File: src/rtl/rc_multicast_fork_pkg.sv
// Shared constants for the multicast route-compute fork: direction encodings,
// destination-field placement and the flit rewrite helper.
package rc_mc_pkg;

  typedef logic [4:0] dir_t;

  localparam dir_t DIR_L = 5'b00001;
  localparam dir_t DIR_S = 5'b00010;
  localparam dir_t DIR_E = 5'b00100;
  localparam dir_t DIR_W = 5'b01000;
  localparam dir_t DIR_N = 5'b10000;

  localparam int RC_DST_LSB = 9;
  localparam int RC_DST_W   = 16;

  // Widest flit the helper handles; callers zero-extend in and truncate out.
  localparam int FLIT_MAX = 64;

  // Replace the bits under `field` with `sub_pos` and mark the copy in bit 0.
  function automatic logic [FLIT_MAX-1:0] rewrite_dst(input logic [FLIT_MAX-1:0] flit,
                                                      input logic [FLIT_MAX-1:0] field,
                                                      input logic [FLIT_MAX-1:0] sub_pos);
    return (flit & ~field) | (sub_pos & field) | {{(FLIT_MAX-1){1'b0}}, 1'b1};
  endfunction

endpackage

File: src/rtl/rc_multicast_fork_if.sv
// Input flit handshake plus the per-port copy channels of the multicast fork.
interface rc_multicast_fork_if #(
  parameter int DATASIZE = 30,
  parameter int NUM_OUT  = 3
) ();
  logic [DATASIZE-1:0]               in_data;
  logic                              in_valid;
  logic                              in_ready;
  logic [NUM_OUT-1:0][DATASIZE-1:0]  out_data;
  logic [NUM_OUT-1:0][4:0]           out_dir;
  logic [NUM_OUT-1:0]                out_valid;
  logic [NUM_OUT-1:0]                out_ready;

  modport slave (
    input  in_data, in_valid, out_ready,
    output in_ready, out_data, out_dir, out_valid
  );

  modport master (
    output in_data, in_valid, out_ready,
    input  in_ready, out_data, out_dir, out_valid
  );
endinterface

File: src/rtl/rc_mc_out_slot.sv
// One-deep valid/ready holding register for a single output copy.
module rc_mc_out_slot
  import rc_mc_pkg::*;
#(
  parameter int DW = 30
) (
  input  logic          rc_clk,
  input  logic          rst,
  input  logic          load,
  input  logic [DW-1:0] load_data,
  input  dir_t          load_dir,
  input  logic          out_ready,
  output logic          free,
  output logic          out_valid,
  output logic [DW-1:0] out_data,
  output dir_t          out_dir
);

  assign free = ~out_valid | out_ready;

  // Load wins over drain so a draining slot refills with no bubble.
  always_ff @(posedge rc_clk) begin
    if (rst) begin
      out_valid <= 1'b0;
      out_data  <= '0;
      out_dir   <= '0;
    end else if (load) begin
      out_valid <= 1'b1;
      out_data  <= load_data;
      out_dir   <= load_dir;
    end else if (out_valid && out_ready) begin
      out_valid <= 1'b0;
      out_dir   <= '0;
    end
  end

endmodule

File: src/rtl/rc_multicast_fork.sv
// Multicast route compute: splits the destination bitmap of each flit across
// NUM_OUT ports and loads one copy per port with a non-empty sub-bitmap.
module rc_multicast_fork
  import rc_mc_pkg::*;
#(
  parameter int                         DATASIZE  = 30,
  parameter int                         DST_W     = RC_DST_W,
  parameter int                         DST_LSB   = RC_DST_LSB,
  parameter int                         NUM_OUT   = 3,
  parameter logic [NUM_OUT*DST_W-1:0]   PORT_MASK = {16'h000F, 16'h0010, 16'hFF00},
  parameter logic [NUM_OUT*5-1:0]       PORT_DIR  = {DIR_S, DIR_L, DIR_E},
  parameter int                         CNT_W     = 16
) (
  input  logic             rc_clk,
  input  logic             rst,
  rc_multicast_fork_if.slave bus,
  output logic [CNT_W-1:0] drop_cnt
);

  localparam logic [DATASIZE-1:0] FIELD = DATASIZE'({DST_W{1'b1}}) << DST_LSB;

  logic [DST_W-1:0]                 dst;
  logic [NUM_OUT-1:0]               need, free, valid_q;
  logic [NUM_OUT-1:0][DATASIZE-1:0] load_data, data_q;
  dir_t [NUM_OUT-1:0]               dir_q;
  logic                             in_ready, accept;

  assign dst = bus.in_data[DST_LSB +: DST_W];

  generate
    for (genvar i = 0; i < NUM_OUT; i++) begin : g_port
      logic [DST_W-1:0] sub;

      assign sub          = dst & PORT_MASK[i*DST_W +: DST_W];
      assign need[i]      = |sub;
      assign load_data[i] = DATASIZE'(rewrite_dst(FLIT_MAX'(bus.in_data), FLIT_MAX'(FIELD),
                                                  FLIT_MAX'(sub) << DST_LSB));

      rc_mc_out_slot #(.DW(DATASIZE)) u_slot (
        .rc_clk    (rc_clk),
        .rst       (rst),
        .load      (accept & need[i]),
        .load_data (load_data[i]),
        .load_dir  (PORT_DIR[i*5 +: 5]),
        .out_ready (bus.out_ready[i]),
        .free      (free[i]),
        .out_valid (valid_q[i]),
        .out_data  (data_q[i]),
        .out_dir   (dir_q[i])
      );
    end
  endgenerate

  // All slots must be free so every copy of a flit lands in the same cycle.
  assign in_ready      = ~rst & (&free);
  assign accept        = bus.in_valid & in_ready;
  assign bus.in_ready  = in_ready;
  assign bus.out_valid = valid_q;
  assign bus.out_data  = data_q;
  assign bus.out_dir   = dir_q;

  always_ff @(posedge rc_clk) begin
    if (rst) begin
      drop_cnt <= '0;
    end else if (accept && !(|need) && drop_cnt != {CNT_W{1'b1}}) begin
      drop_cnt <= drop_cnt + CNT_W'(1);
    end
  end

endmodule

File: src/flat_wrapper.sv
// flat-port wrapper written by rule: the top's interface ports become plain ports
module rc_multicast_fork_flat import rc_mc_pkg::*;
#(
  parameter int                         DATASIZE  = 30,
  parameter int                         DST_W     = RC_DST_W,
  parameter int                         DST_LSB   = RC_DST_LSB,
  parameter int                         NUM_OUT   = 3,
  parameter logic [NUM_OUT*DST_W-1:0]   PORT_MASK = {16'h000F, 16'h0010, 16'hFF00},
  parameter logic [NUM_OUT*5-1:0]       PORT_DIR  = {DIR_S, DIR_L, DIR_E},
  parameter int                         CNT_W     = 16
)
  (rc_clk, rst, drop_cnt, bus_in_data, bus_in_valid, bus_out_ready, bus_in_ready, bus_out_data, bus_out_dir, bus_out_valid);
  rc_multicast_fork_if #(.DATASIZE(DATASIZE), .NUM_OUT(NUM_OUT)) bus_i ();
  input  logic rc_clk;
  input  logic rst;
  output logic [CNT_W-1:0] drop_cnt;
  input wire logic [$bits(bus_i.in_data)-1:0] bus_in_data;
  input wire logic [$bits(bus_i.in_valid)-1:0] bus_in_valid;
  input wire logic [$bits(bus_i.out_ready)-1:0] bus_out_ready;
  output wire logic [$bits(bus_i.in_ready)-1:0] bus_in_ready;
  output wire logic [$bits(bus_i.out_data)-1:0] bus_out_data;
  output wire logic [$bits(bus_i.out_dir)-1:0] bus_out_dir;
  output wire logic [$bits(bus_i.out_valid)-1:0] bus_out_valid;
  assign bus_i.in_data = bus_in_data;
  assign bus_i.in_valid = bus_in_valid;
  assign bus_i.out_ready = bus_out_ready;
  assign bus_in_ready = bus_i.in_ready;
  assign bus_out_data = bus_i.out_data;
  assign bus_out_dir = bus_i.out_dir;
  assign bus_out_valid = bus_i.out_valid;
  rc_multicast_fork #(.DATASIZE(DATASIZE), .DST_W(DST_W), .DST_LSB(DST_LSB), .NUM_OUT(NUM_OUT), .PORT_MASK(PORT_MASK), .PORT_DIR(PORT_DIR), .CNT_W(CNT_W)) u_core (.rc_clk(rc_clk), .rst(rst), .bus(bus_i), .drop_cnt(drop_cnt));
endmodule
File: config.mk
export PLATFORM = ihp-sg13g2
export DESIGN_NAME = rc_multicast_fork_flat
export DESIGN_NICKNAME = d
export VERILOG_FILES = /design/src/rtl/rc_multicast_fork_pkg.sv /design/src/rtl/rc_multicast_fork_if.sv /design/src/rtl/rc_mc_out_slot.sv /design/src/rtl/rc_multicast_fork.sv /design/src/flat_wrapper.sv
export SDC_FILE = /design/constraint.sdc
export NUM_CORES = 1
export LEC_CHECK = 0
export ABC_CLOCK_PERIOD_IN_PS = 3000
export CAP_MARGIN = 10
export CORE_MARGIN = 30
export CORE_UTILIZATION = 55
export CTS_CLUSTER_SIZE = 5
export DETAILED_ROUTE_END_ITERATION = 10
export DONT_BUFFER_PORTS = 1
export GPL_ROUTABILITY_DRIVEN = 1
export PLACE_DENSITY_LB_ADDON = 0.12
export SETUP_SLACK_MARGIN = 0.05
export SLEW_MARGIN = 30
export SYNTH_ARGS = -nofsm -noshare
export SYNTH_HDL_FRONTEND = slang
export SYNTH_SLANG_ARGS = --single-unit
File: constraint.sdc
create_clock -name rc_clk -period 3 [get_ports rc_clk]
set_input_delay 0.3 -clock rc_clk [delete_from_list [all_inputs] [get_ports rc_clk]]
set_output_delay 0.3 -clock rc_clk [all_outputs]
set_load 0.02 [all_outputs]
==> impl_results.md, run 1 <==
* Clock slew at reported path FFs at 0.03 ns
* I/O Buffers at 0
* Type of origin of the critical path: register
* Avg WL per Cell at 30.11 µm
* CP max FO at 8
* Slew margin rel. at 85.32%
* Setup CP Type: reg -> reg
* Least-Margin Pin Slew at between 0.3 and 0.4 ns
* Dpl hpwl at 12.04 mm
* Fmax at between 600 and 700 MHz
* Delay of the slowest critical-path stage at between 0.3 and 0.4 ns
* Critical-path top delay cell: dfrbpq_1
* Max Buffers Root-to-Sink at 2
* I/O pin count at around 160
* Ant diodes at 0
* Core ar. at roughly 0.011 mm²
* Final hold vios at 0
* Yosys top cell area share at 56.17%
* CTS Hold Bufs at 0
* Worst Hold Class: in -> reg
* PwrDens at 298.0 mW/mm²
* Vias at approximately 2,600
* Drt first pass iters at 4
* WL final at 14.73 mm
* Failing checks: fanout limit
* Largest net degree at the start of global routing at 80
* Worst Path Buf+Inv at 3
* Hold Path Cell Cnt at 1
* Die ar. at between 0.02 and 0.03 mm²
* Clk Latency, worst-skew pair at between 0.3 and 0.4 ns
* Max IR drop VDD at between 0.002 and 0.003 V
* Sequential fraction of the synthesis area at roughly 56%
* CP top delay family: simple AND/OR/NAND/NOR gates
* TAP cells at 0
* Setup TNS at 0 ns
* CTS tree: built
* Ys Warns at 1
* Vias in the first global route at approximately 2,700
* Drt via density at 5.356
* RSZ-0062 raised after global routing: no
* TritonCTS Buffers at 17
* Clk_skew at roughly 0.0047 ns
* Area grow syn2layout at 13.10%
* Crit path capture type: register
* WP depth at 8
* GP Congestion at 0.5617
* Number of H-tree levels at 4
* Post-route antenna net violation count at 0
* Final period util at between 50% and 60%
* Final critical-path required period at roughly 1.6 ns
* First-pass GRT wire length at 21.15 mm
* Post-Layout Cell Count at between 400 and 500
* CP required at roughly 3.2 ns
* Final slew viol count at 0
* Worst R2R Path Depth at 8
* Max-fanout violation count at 1
* Clock sink count at 74
* Post_cts resized at 0
* Drc violations at 0
* GRT Util Overall at 6.971%
* Leakage at between 200 and 300 nW
* Grt ovf at 0
* Post-CTS Setup Bufs at 0
* Crit-path most repeated cell: buf_1
* Root Buffer: buf_4
* Metal4 Wirelength at approximately 70 µm
* Initial antenna violation count at 0
* Inst Count DP at around 470
* DR WL Metal3 at roughly 7.4 mm
* Share of layout cells above drive strength 1 at about 4.5%
* Worst EP arrival at 1.79 ns
* Metal2 WL at 7.215 mm
* Synth unique cells at 25
* Mapped Area at 0.006454 mm²
* Final setup violation count at 0
* CP Cell Sequence: nand2b_1 -> and4_1 -> buf_1 -> nand2_1 -> buf_1 -> buf_1 -> nand2_1 -> a21oi_1
* Fin nets at ~520
* Die height at approximately 170 µm
* Die width at about 170 µm
* Largest cells by area after synthesis: dfrbpq_1 (56%), nand2_1 (12%), a21oi_1 (8.7%)
* Initial Utilization at a little under three fifths
* Flops & latches, synth at 74
* Row count at 28
* Cells after Synth at between 400 and 500
* Area leader, netlist: dfrbpq_1
* Status: finished with violations
* Max-cap violation count at 0
* Synth Area per Inst at about 16 µm²
* Drt first-iter violations at roughly 130
[metrics by stage]
stage	power [mW]	area, µm²	hold slack [ns]	util, %	setup WS (ns)
6_report	2.175	7299	0.03410	63.86	1.406
5_1_grt	2.243	7299	0.01351	63.86	1.216
4_1_cts	2.185	7299	0.04740	63.86	1.358
3_5_place_dp	1.518	6875	0.3551	60.14	1.251
3_3_place_gp	1.516	6875	0.3518	60.14	1.274
2_1_floorplan	1.514	7317	0.3190	-	1.622
[where the power goes]
| group | total [mW] | internal (mW) | switching (mW) |
|---|---|---|---|
| clock | 0.667 | 0.407 | 0.260 |
| sequential | 1.42 | 1.38 | 0.0391 |
| combinational | 0.0904 | 0.0187 | 0.0716 |
| total | 2.18 | 1.80 | 0.371 |
[placed cells by master (no fill, tap or decap), drive strengths merged]
cell / Yosys / layout
or3: 4 / 4
nand3: 3 / 3
and2: 3 / 3
nand2b: 4 / 4
nand2: 104 / 104
a22oi: 4 / 4
nor3: 5 / 5
and4: 6 / 6
tielo: 1 / 47
inv: 10 / 16
xnor2: 2 / 2
nor2b: 6 / 6
a21oi: 62 / 62
nor2: 16 / 16
dfrbpq: 74 / 74
or4: 2 / 2
o21ai: 8 / 8
nor4: 6 / 6
buf: 74 / 31
nand4: 7 / 7
tiehi: 1 / 74
mux2: 5 / 5
[Yosys cell counts]
library cell,instances
o21ai_1,8
inv_1,10
nand2b_1,4
and2_1,3
buf_2,4
mux2_1,5
nor4_1,3
a21oi_1,62
tielo,1
or4_1,2
nor3_2,2
nand3_1,3
buf_1,70
nor2_1,16
xnor2_1,2
nand4_1,7
nor2b_1,6
dfrbpq_1,74
a22oi_1,4
tiehi,1
nand2_1,104
and4_1,6
nor4_2,3
nor3_1,3
or3_1,4
[routing by layer]
| metal | up-vias | GRT usage, % | part of all wire (%) |
|---|---|---|---|
| Metal5 | - | 0 | 0 |
| Metal3 | 19 | 12.61 | 51 |
| Metal4 | 0 | 0 | 0.47 |
| Metal1 | 1400 | - | - |
| Metal2 | 1200 | 15.54 | 49 |
[path summary, 6_finish.rpt]
path                                                          start                                                end  slack [ns]
setup reg to reg    u_core.g_port[0].u_slot.out_dir[2]$_SDFFE_PP0P_   u_core.g_port[0].u_slot.out_data[2]$_SDFFE_PP0P_        1.41
setup / recovery    u_core.g_port[0].u_slot.out_dir[2]$_SDFFE_PP0P_   u_core.g_port[0].u_slot.out_data[2]$_SDFFE_PP0P_        1.41
hold / removal                                                  rst     u_core.g_port[2].u_slot.out_valid$_SDFFE_PP0P_        0.03
hold reg to reg   u_core.g_port[1].u_slot.out_data[13]$_SDFFE_PP0P_  u_core.g_port[1].u_slot.out_data[13]$_SDFFE_PP0P_        0.36
[layout make-up]
| type | instances | area, µm² |
|---|---|---|
| fillers | 594 | 4131 |
| flip-flops and latches | 74 | 3625 |
| multi-input cells | 247 | 2215 |
| tie cells | 121 | 878.2 |
| clock buffers | 17 | 391.9 |
| repair buffers | 14 | 101.6 |
| inverters | 10 | 54.43 |
| clock inverters | 6 | 32.66 |
[flip-flops by register name, summed over array words and instances (netlist names)]
signal and flops:
u_core.g_port.u_slot.out_dir 2, u_core.drop_cnt 16, u_core.g_port.u_slot.out_data 55, u_core.g_port.u_slot.out_valid 1
[cell families (layout without fill, tap and decap cells)]
group / after synthesis / count (layout) / synth area share, %
buffers and inverters: 84 / 47 / 9.278
multiplexers: 5 / 5 / 1.406
XOR/XNOR: 2 / 2 / 0.4498
AND/OR/NAND/NOR: 166 / 166 / 21.96
flip-flops: 74 / 74 / 56.17
other: 2 / 121 / 0.2249
AO/OA/AOI/OAI: 74 / 74 / 10.51
Power figures use the tool's default switching activity.
==> run 2: changes to the inputs <==
- ABC_CLOCK_PERIOD_IN_PS: 3000 -> 1600
- clock period: 3 -> 1.6 ns (I/O delays scaled with it)
==> impl_results.md, run 2 (synthesis gave the netlist of run 1 again) <==
* Max-fanout violation count at 1
* WL final at about 16 mm
* Grt ovf at 0
* I/O pin count at about 160
* Drt via density at 5.236
* TritonCTS Buffers at 17
* CTS tree: built
* First-pass GRT wire length at roughly 23 mm
* Setup CP Type: reg -> reg
* Least-Margin Pin Slew at roughly 0.34 ns
* Clk Latency, worst-skew pair at around 0.34 ns
* Largest net degree at the start of global routing at 69
* Metal4 Resource Use GR at less than 1%
* Core ar. at 0.01143 mm²
* Avg WL per Cell at between 20 and 30 µm
* Type of origin of the critical path: register
* CP required at around 1.8 ns
* Clk_skew at 0.01006 ns
* Ant diodes at 0
* Fillcell total at between 500 and 600
* Vias at between 2,000 and 3,000
* Final instance area at roughly 0.0080 mm²
* Most frequent cells in the layout: nand2_1 (104), dfrbpq_1 (74), tiehi (74), a21oi_1 (62), tielo (47)
* TAP cells at 0
* CP max FO at 5
* Initial Utilization at a little under three fifths
* Final period util at 87.53%
* Largest register FFs at 55
* Switching part of the total at approximately 18%
* Final slew viol count at 0
* Fin nets at 579
* Slew margin rel. at 86.45%
* Area grow syn2layout at 23.87%
* Drt first pass iters at 4
* Int Power at between 3 and 4 mW
* Clock slew at reported path FFs at around 0.030 ns
* Max Buffers Root-to-Sink at 2
* Dpl hpwl at about 12 mm
* Inst Count DP at approximately 480
* RSZ-0062 raised after global routing: no
* Fraction of power consumed by sequential logic at between 60% and 70%
* Post-CTS Setup Bufs at 0
* Die height at between 150 and 200 µm
* Number of H-tree levels at 4
* Worst Hold Class: in -> reg
* Clock sink count at 74
* Status: finished with violations
* Commonest non-fill, non-tap cell in the layout: nand2_1
* Post-Layout Cell Count at 547
* Post-route antenna net violation count at 0
* Final hold vios at 0
* Failing checks: fanout limit
* Clock power share at 30.2%
* Net switching power at between 0.7 and 0.8 mW
* Vias in the first global route at roughly 3,000
* Crit path capture type: register
* Cell Area, Placed at between 0.007 and 0.008 mm²
* Final critical-path required period at between 1 and 1.5 ns
* GP Congestion at 0.5655
* GRT busiest layer: Metal2
* Top flop regs: u_core.g_port.u_slot.out_data x55, u_core.drop_cnt x16, u_core.g_port.u_slot.out_dir x2
* Worst EP arrival at about 1.6 ns
* I/O Buffers at 0
* Die ar. at around 0.028 mm²
* Largest Register: u_core.g_port.u_slot.out_data
* Initial antenna violation count at 0
* GRT Util Overall at between 7 and 8%
* Metal2 Resource Use GR at between 10% and 20%
* Root Buffer: buf_4
* Max-cap violation count at 0
* Leakage at ~250 nW
* Share of layout cells above drive strength 1 at between 4 and 5%
* Die width at between 150 and 200 µm
* Final setup violation count at 0
* Logic pwr share at 6.2%
* Setup TNS at 0 ns
* Fmax at 714.0 MHz
* Hold_ws at 0.02505 ns
* Max IR drop VDD at 0.01060 V
* PwrDens at between 500 and 600 mW/mm²
* Post-Route Utilization at 69.94%
* GRT Metal3 Usage at roughly an eighth
* Drc violations at 0
* Drt first-iter violations at about 160
* Row count at 28
run 2: repair_timing:
| item | CTS | global route |
|---|---|---|
| hold buffers | 27 | 1 |
| hold endpoints to repair | 68 | 1 |
| resized for setup | 0 | 0 |
run 2: worst paths after layout:
check                                                               startpoint                                         endpoint  slack [ns]  cells past startpoint
worst min-delay path                                          bus_out_ready[0]  u_core.g_port[0].u_slot.out_dir[2]$_SDFFE_PP0P_        0.03                      2
worst min register to register  u_core.g_port[2].u_slot.out_valid$_SDFFE_PP0P_   u_core.g_port[2].u_slot.out_valid$_SDFFE_PP0P_        0.36                      2
worst max register to register                 u_core.drop_cnt[3]$_SDFFE_PP0P_                  u_core.drop_cnt[7]$_SDFFE_PP0P_        0.20                      5
worst max-delay path                           u_core.drop_cnt[3]$_SDFFE_PP0P_                  u_core.drop_cnt[7]$_SDFFE_PP0P_        0.20                      5
run 2: critical path, cell delays in order, from the launching register on:
cell	delay (ns)
dfrbpq_1	0.27
and4_1	0.22
nand3_1	0.19
nor4_1	0.28
and2_1	0.17
mux2_1	0.16
run 2: area by class of cell:
type / count / area [µm²] / share of cell area (%)
inverters: 10 / 54.43 / 0.6809
clock buffers: 17 / 391.9 / 4.902
clock inverters: 6 / 32.66 / 0.4085
tie cells: 121 / 878.2 / 10.99
flip-flops and latches: 74 / 3625 / 45.35
multi-input cells: 247 / 2215 / 27.71
repair buffers: 72 / 796.5 / 9.964
run 2: per-stage QoR:
stage	worst slack (ns)	total power [mW]
global placement	0.1374	2.848
detailed placement	0.1216	2.853
finish	0.1995	4.168
floorplan	0.3456	2.839
CTS	0.1502	4.170
global route	0.07220	4.303
run 2: per-layer routing:
layer | vias up | share of wire (%) | wire [µm]
Metal4 | 0 | 1.1 | 175
Metal3 | 39 | 49 | 7805
Metal1 | 1514 | - | -
Metal5 | - | 0 | 0
Metal2 | 1311 | 50 | 8048
run 2: power groups by stage:
stage / registers [mW] / clock network, mW / logic (mW)
2_1_floorplan: 2.66 / 0 / 0.179
3_3_place_gp: 2.68 / 0 / 0.167
3_5_place_dp: 2.68 / 0 / 0.170
4_1_cts: 2.66 / 1.27 / 0.240
5_1_grt: 2.66 / 1.35 / 0.290
6_report: 2.65 / 1.26 / 0.258
==> run 3: changes to the inputs <==
- CORE_MARGIN: 30 -> 24
- SYNTH_HIERARCHICAL: not set -> 1
==> impl_results.md, run 3 <==
* Status: finished with violations
* Failing checks: hold timing, fanout limit
* Max IR drop VDD at 0.01596 V
* Flops & latches, synth at 124
* Fin nets at about 890
* Drt first pass iters at 4
* Die ar. at ~0.035 mm²
* Sequential fraction of the synthesis area at a little under three fifths
* Clock sink count at roughly 120
* Most frequent cells in the layout: nand2_1 (176), tiehi (130), dfrbpq_1 (124), a21oi_1 (105), tielo (47)
* Final WS setup at a little under 0.2 ns
* Critical-path top delay cell: dlygate4sd3_1
* Commonest cells in the netlist: nand2_1 (176), dfrbpq_1 (124), a21oi_1 (105), nor2_1 (22)
* Least-Margin Pin Slew at approximately 0.38 ns
* Core ar. at about 0.019 mm²
* I/O pin count at ~160
* Worst EP arrival at between 1.5 and 2 ns
* Final hold vios at 43
* Post-route antenna net violation count at 0
* RSZ-0062 raised after global routing: no
* Cells after Synth at approximately 590
* Vias in the first global route at 4,552
* Initial Utilization at a little under three fifths
* Crit path capture type: register
* Drc violations at 0
* Metal2 WL at ~12 mm
* CP required at around 1.8 ns
* Synth unique cells at 29
* Die height at 187.5 µm
* Largest cells by area after synthesis: dfrbpq_1 (57%), nand2_1 (12%), a21oi_1 (8.9%)
* Commonest non-fill, non-tap cell in the layout: nand2_1
* Slew margin rel. at a little over four fifths
* WL final at roughly 23 mm
* DR WL Metal3 at a little under 10 mm
* Top flop regs: u_core/g_port.u_slot/out_data x90, u_core/drop_cnt x16, u_core/g_port.u_slot/out_dir x15
* Row count at 36
* Cell Area, Placed at 0.01139 mm²
* Hold_ws at -0.01084 ns
* GRT Util Overall at under 10%
* Primary FF master, synth: dfrbpq_1
* Fillcell total at 813
* Clk Latency, worst-skew pair at about 0.36 ns
* Setup TNS at 0 ns
* Clock slew at reported path FFs at roughly 0.020 ns
* Type of origin of the critical path: input pin
* Largest Register: u_core/g_port.u_slot/out_data
* Grt ovf at 0
* First-pass GRT wire length at between 30 and 40 mm
* Drt via density at 5.312
* Delay of the slowest critical-path stage at 0.35 ns
* Multi-input logic area at 0.003576 mm²
* Area leader, netlist: dfrbpq_1
* TritonCTS Buffers at about 50
* Setup CP Type: in -> reg
* Largest register FFs at 90
* Root Buffer: buf_8
* Metal4 Wirelength at between 500 and 600 µm
* Clk_skew at roughly 0.0044 ns
* Area grow syn2layout at 26.87%
* TAP cells at 0
* Initial antenna violation count at 0
* Final slew viol count at 0
* Final instance area at 0.01357 mm²
* Largest net degree at the start of global routing at 130
* GP Congestion at about 0.56
* Pre-CTS setup slack at 0.1517 ns
* Mapped Area at around 0.011 mm²
* Final period util at about 90%
* Die width at about 190 µm
* Synth Area per Inst at 18.22 µm²
* Max Buffers Root-to-Sink at 3
* Inst Count DP at ~770
* Max-fanout violation count at 3
* PwrDens at between 600 and 700 mW/mm²
* Final critical-path required period at ~1.4 ns
* Top-count cell post-synth: nand2_1
* Max-cap violation count at 0
* Yosys top cell area share at 56.80%
* Crit-path most repeated cell: or3_1
* Post-Layout Cell Count at approximately 860
* Final setup violation count at 0
* Total power at between 8 and 9 mW
* Dpl hpwl at roughly 16 mm
* CTS tree: built
* CP Cell Sequence: dlygate4sd3_1 -> nand2b_1 -> and2_1 -> nand4_1 -> buf_2 -> or3_1 -> buf_1 -> or3_1 -> a21oi_1
* Leakage at approximately 440 nW
* Number of H-tree levels at 5
* Register Area at around 0.0061 mm²
* CP max FO at 8
* Vias at between 4,000 and 5,000
* Drt first-iter violations at 260
* Post-CTS Setup Bufs at 0
* Ys Warns at 7
* Share of layout cells above drive strength 1 at between 10% and 20%
* Fmax at between 700 and 800 MHz
* Ant diodes at 0
* I/O Buffers at 0
* Worst Hold Class: in -> reg
* Avg WL per Cell at approximately 26 µm
-- run 3: final cells by class --
type / count / area share [%]
clock buffers: 49 / 11.08
clock inverters: 4 / 0.1604
inverters: 9 / 0.6418
multi-input cells: 407 / 26.35
flip-flops and latches: 124 / 44.77
tie cells: 177 / 9.467
repair buffers: 85 / 7.528
-- run 3: metal layers --
| layer | vias to the layer above | track usage, % | part of all wire, % |
|---|---|---|---|
| Metal3 | 67 | 13.30 | 44 |
| Metal1 | 2419 | - | - |
| Metal2 | 2056 | 21.46 | 54 |
| Metal4 | 0 | 0.09943 | 2.6 |
| Metal5 | - | 0 | 0 |
-- run 3: timing repair --
action	in CTS	in global routing
endpoints found under the setup margin	0	8
resized for setup	0	8
hold buffers	30	4
endpoints found under the hold margin	121	60
-- run 3: worst paths after layout --
| path | start | slack, ns | cells past startpoint | end |
|---|---|---|---|---|
| setup reg to reg | u_core/g_port[0].u_slot/out_valid$_SDFFE_PP0P_ | 0.20 | 8 | u_core/drop_cnt[2]$_SDFFE_PP0P_ |
| hold / removal | rst | -0.01 | 2 | u_core/g_port[0].u_slot/out_dir[2]$_SDFFE_PP0P_ |
| setup / recovery | bus_out_ready[1] | 0.19 | 9 | u_core/drop_cnt[2]$_SDFFE_PP0P_ |
| hold reg to reg | u_core/g_port[1].u_slot/out_valid$_SDFFE_PP0P_ | 0.35 | 2 | u_core/g_port[1].u_slot/out_valid$_SDFFE_PP0P_ |
-- run 3: power by group --
part | switching [mW] | internal [mW]
registers | 0.123 | 4.35
clock network | 1.17 | 2.96
logic | 0.209 | 0.134
total | 1.50 | 7.45
-- run 3: cell families (layout without fill, tap and decap cells) --
group / after synthesis / after routing / share of synthesized area, %
DFF: 124 / 124 / 56.80
AOI/OAI and AO/OA: 130 / 130 / 11.28
buffers and inverters: 51 / 147 / 9.500
and+or+nand+nor: 273 / 273 / 21.41
other: 5 / 177 / 0.3393
muxes: 4 / 4 / 0.6786
-- run 3: metrics by stage --
step	hold slack, ns	utilization, %
detailed placement	0.2643	60.13
floorplan	0.2618	-
global route	0.006594	71.64
finish	-0.01084	71.64
global placement	0.2632	60.13
CTS	-0.1266	70.78
-- run 3: worst max-delay path: cells and delay by family --
kind,cells,cell delay [ns]
AOI/OAI and AO/OA,1,0.07
buffers and inverters,3,0.66
and+or+nand+nor,5,0.75
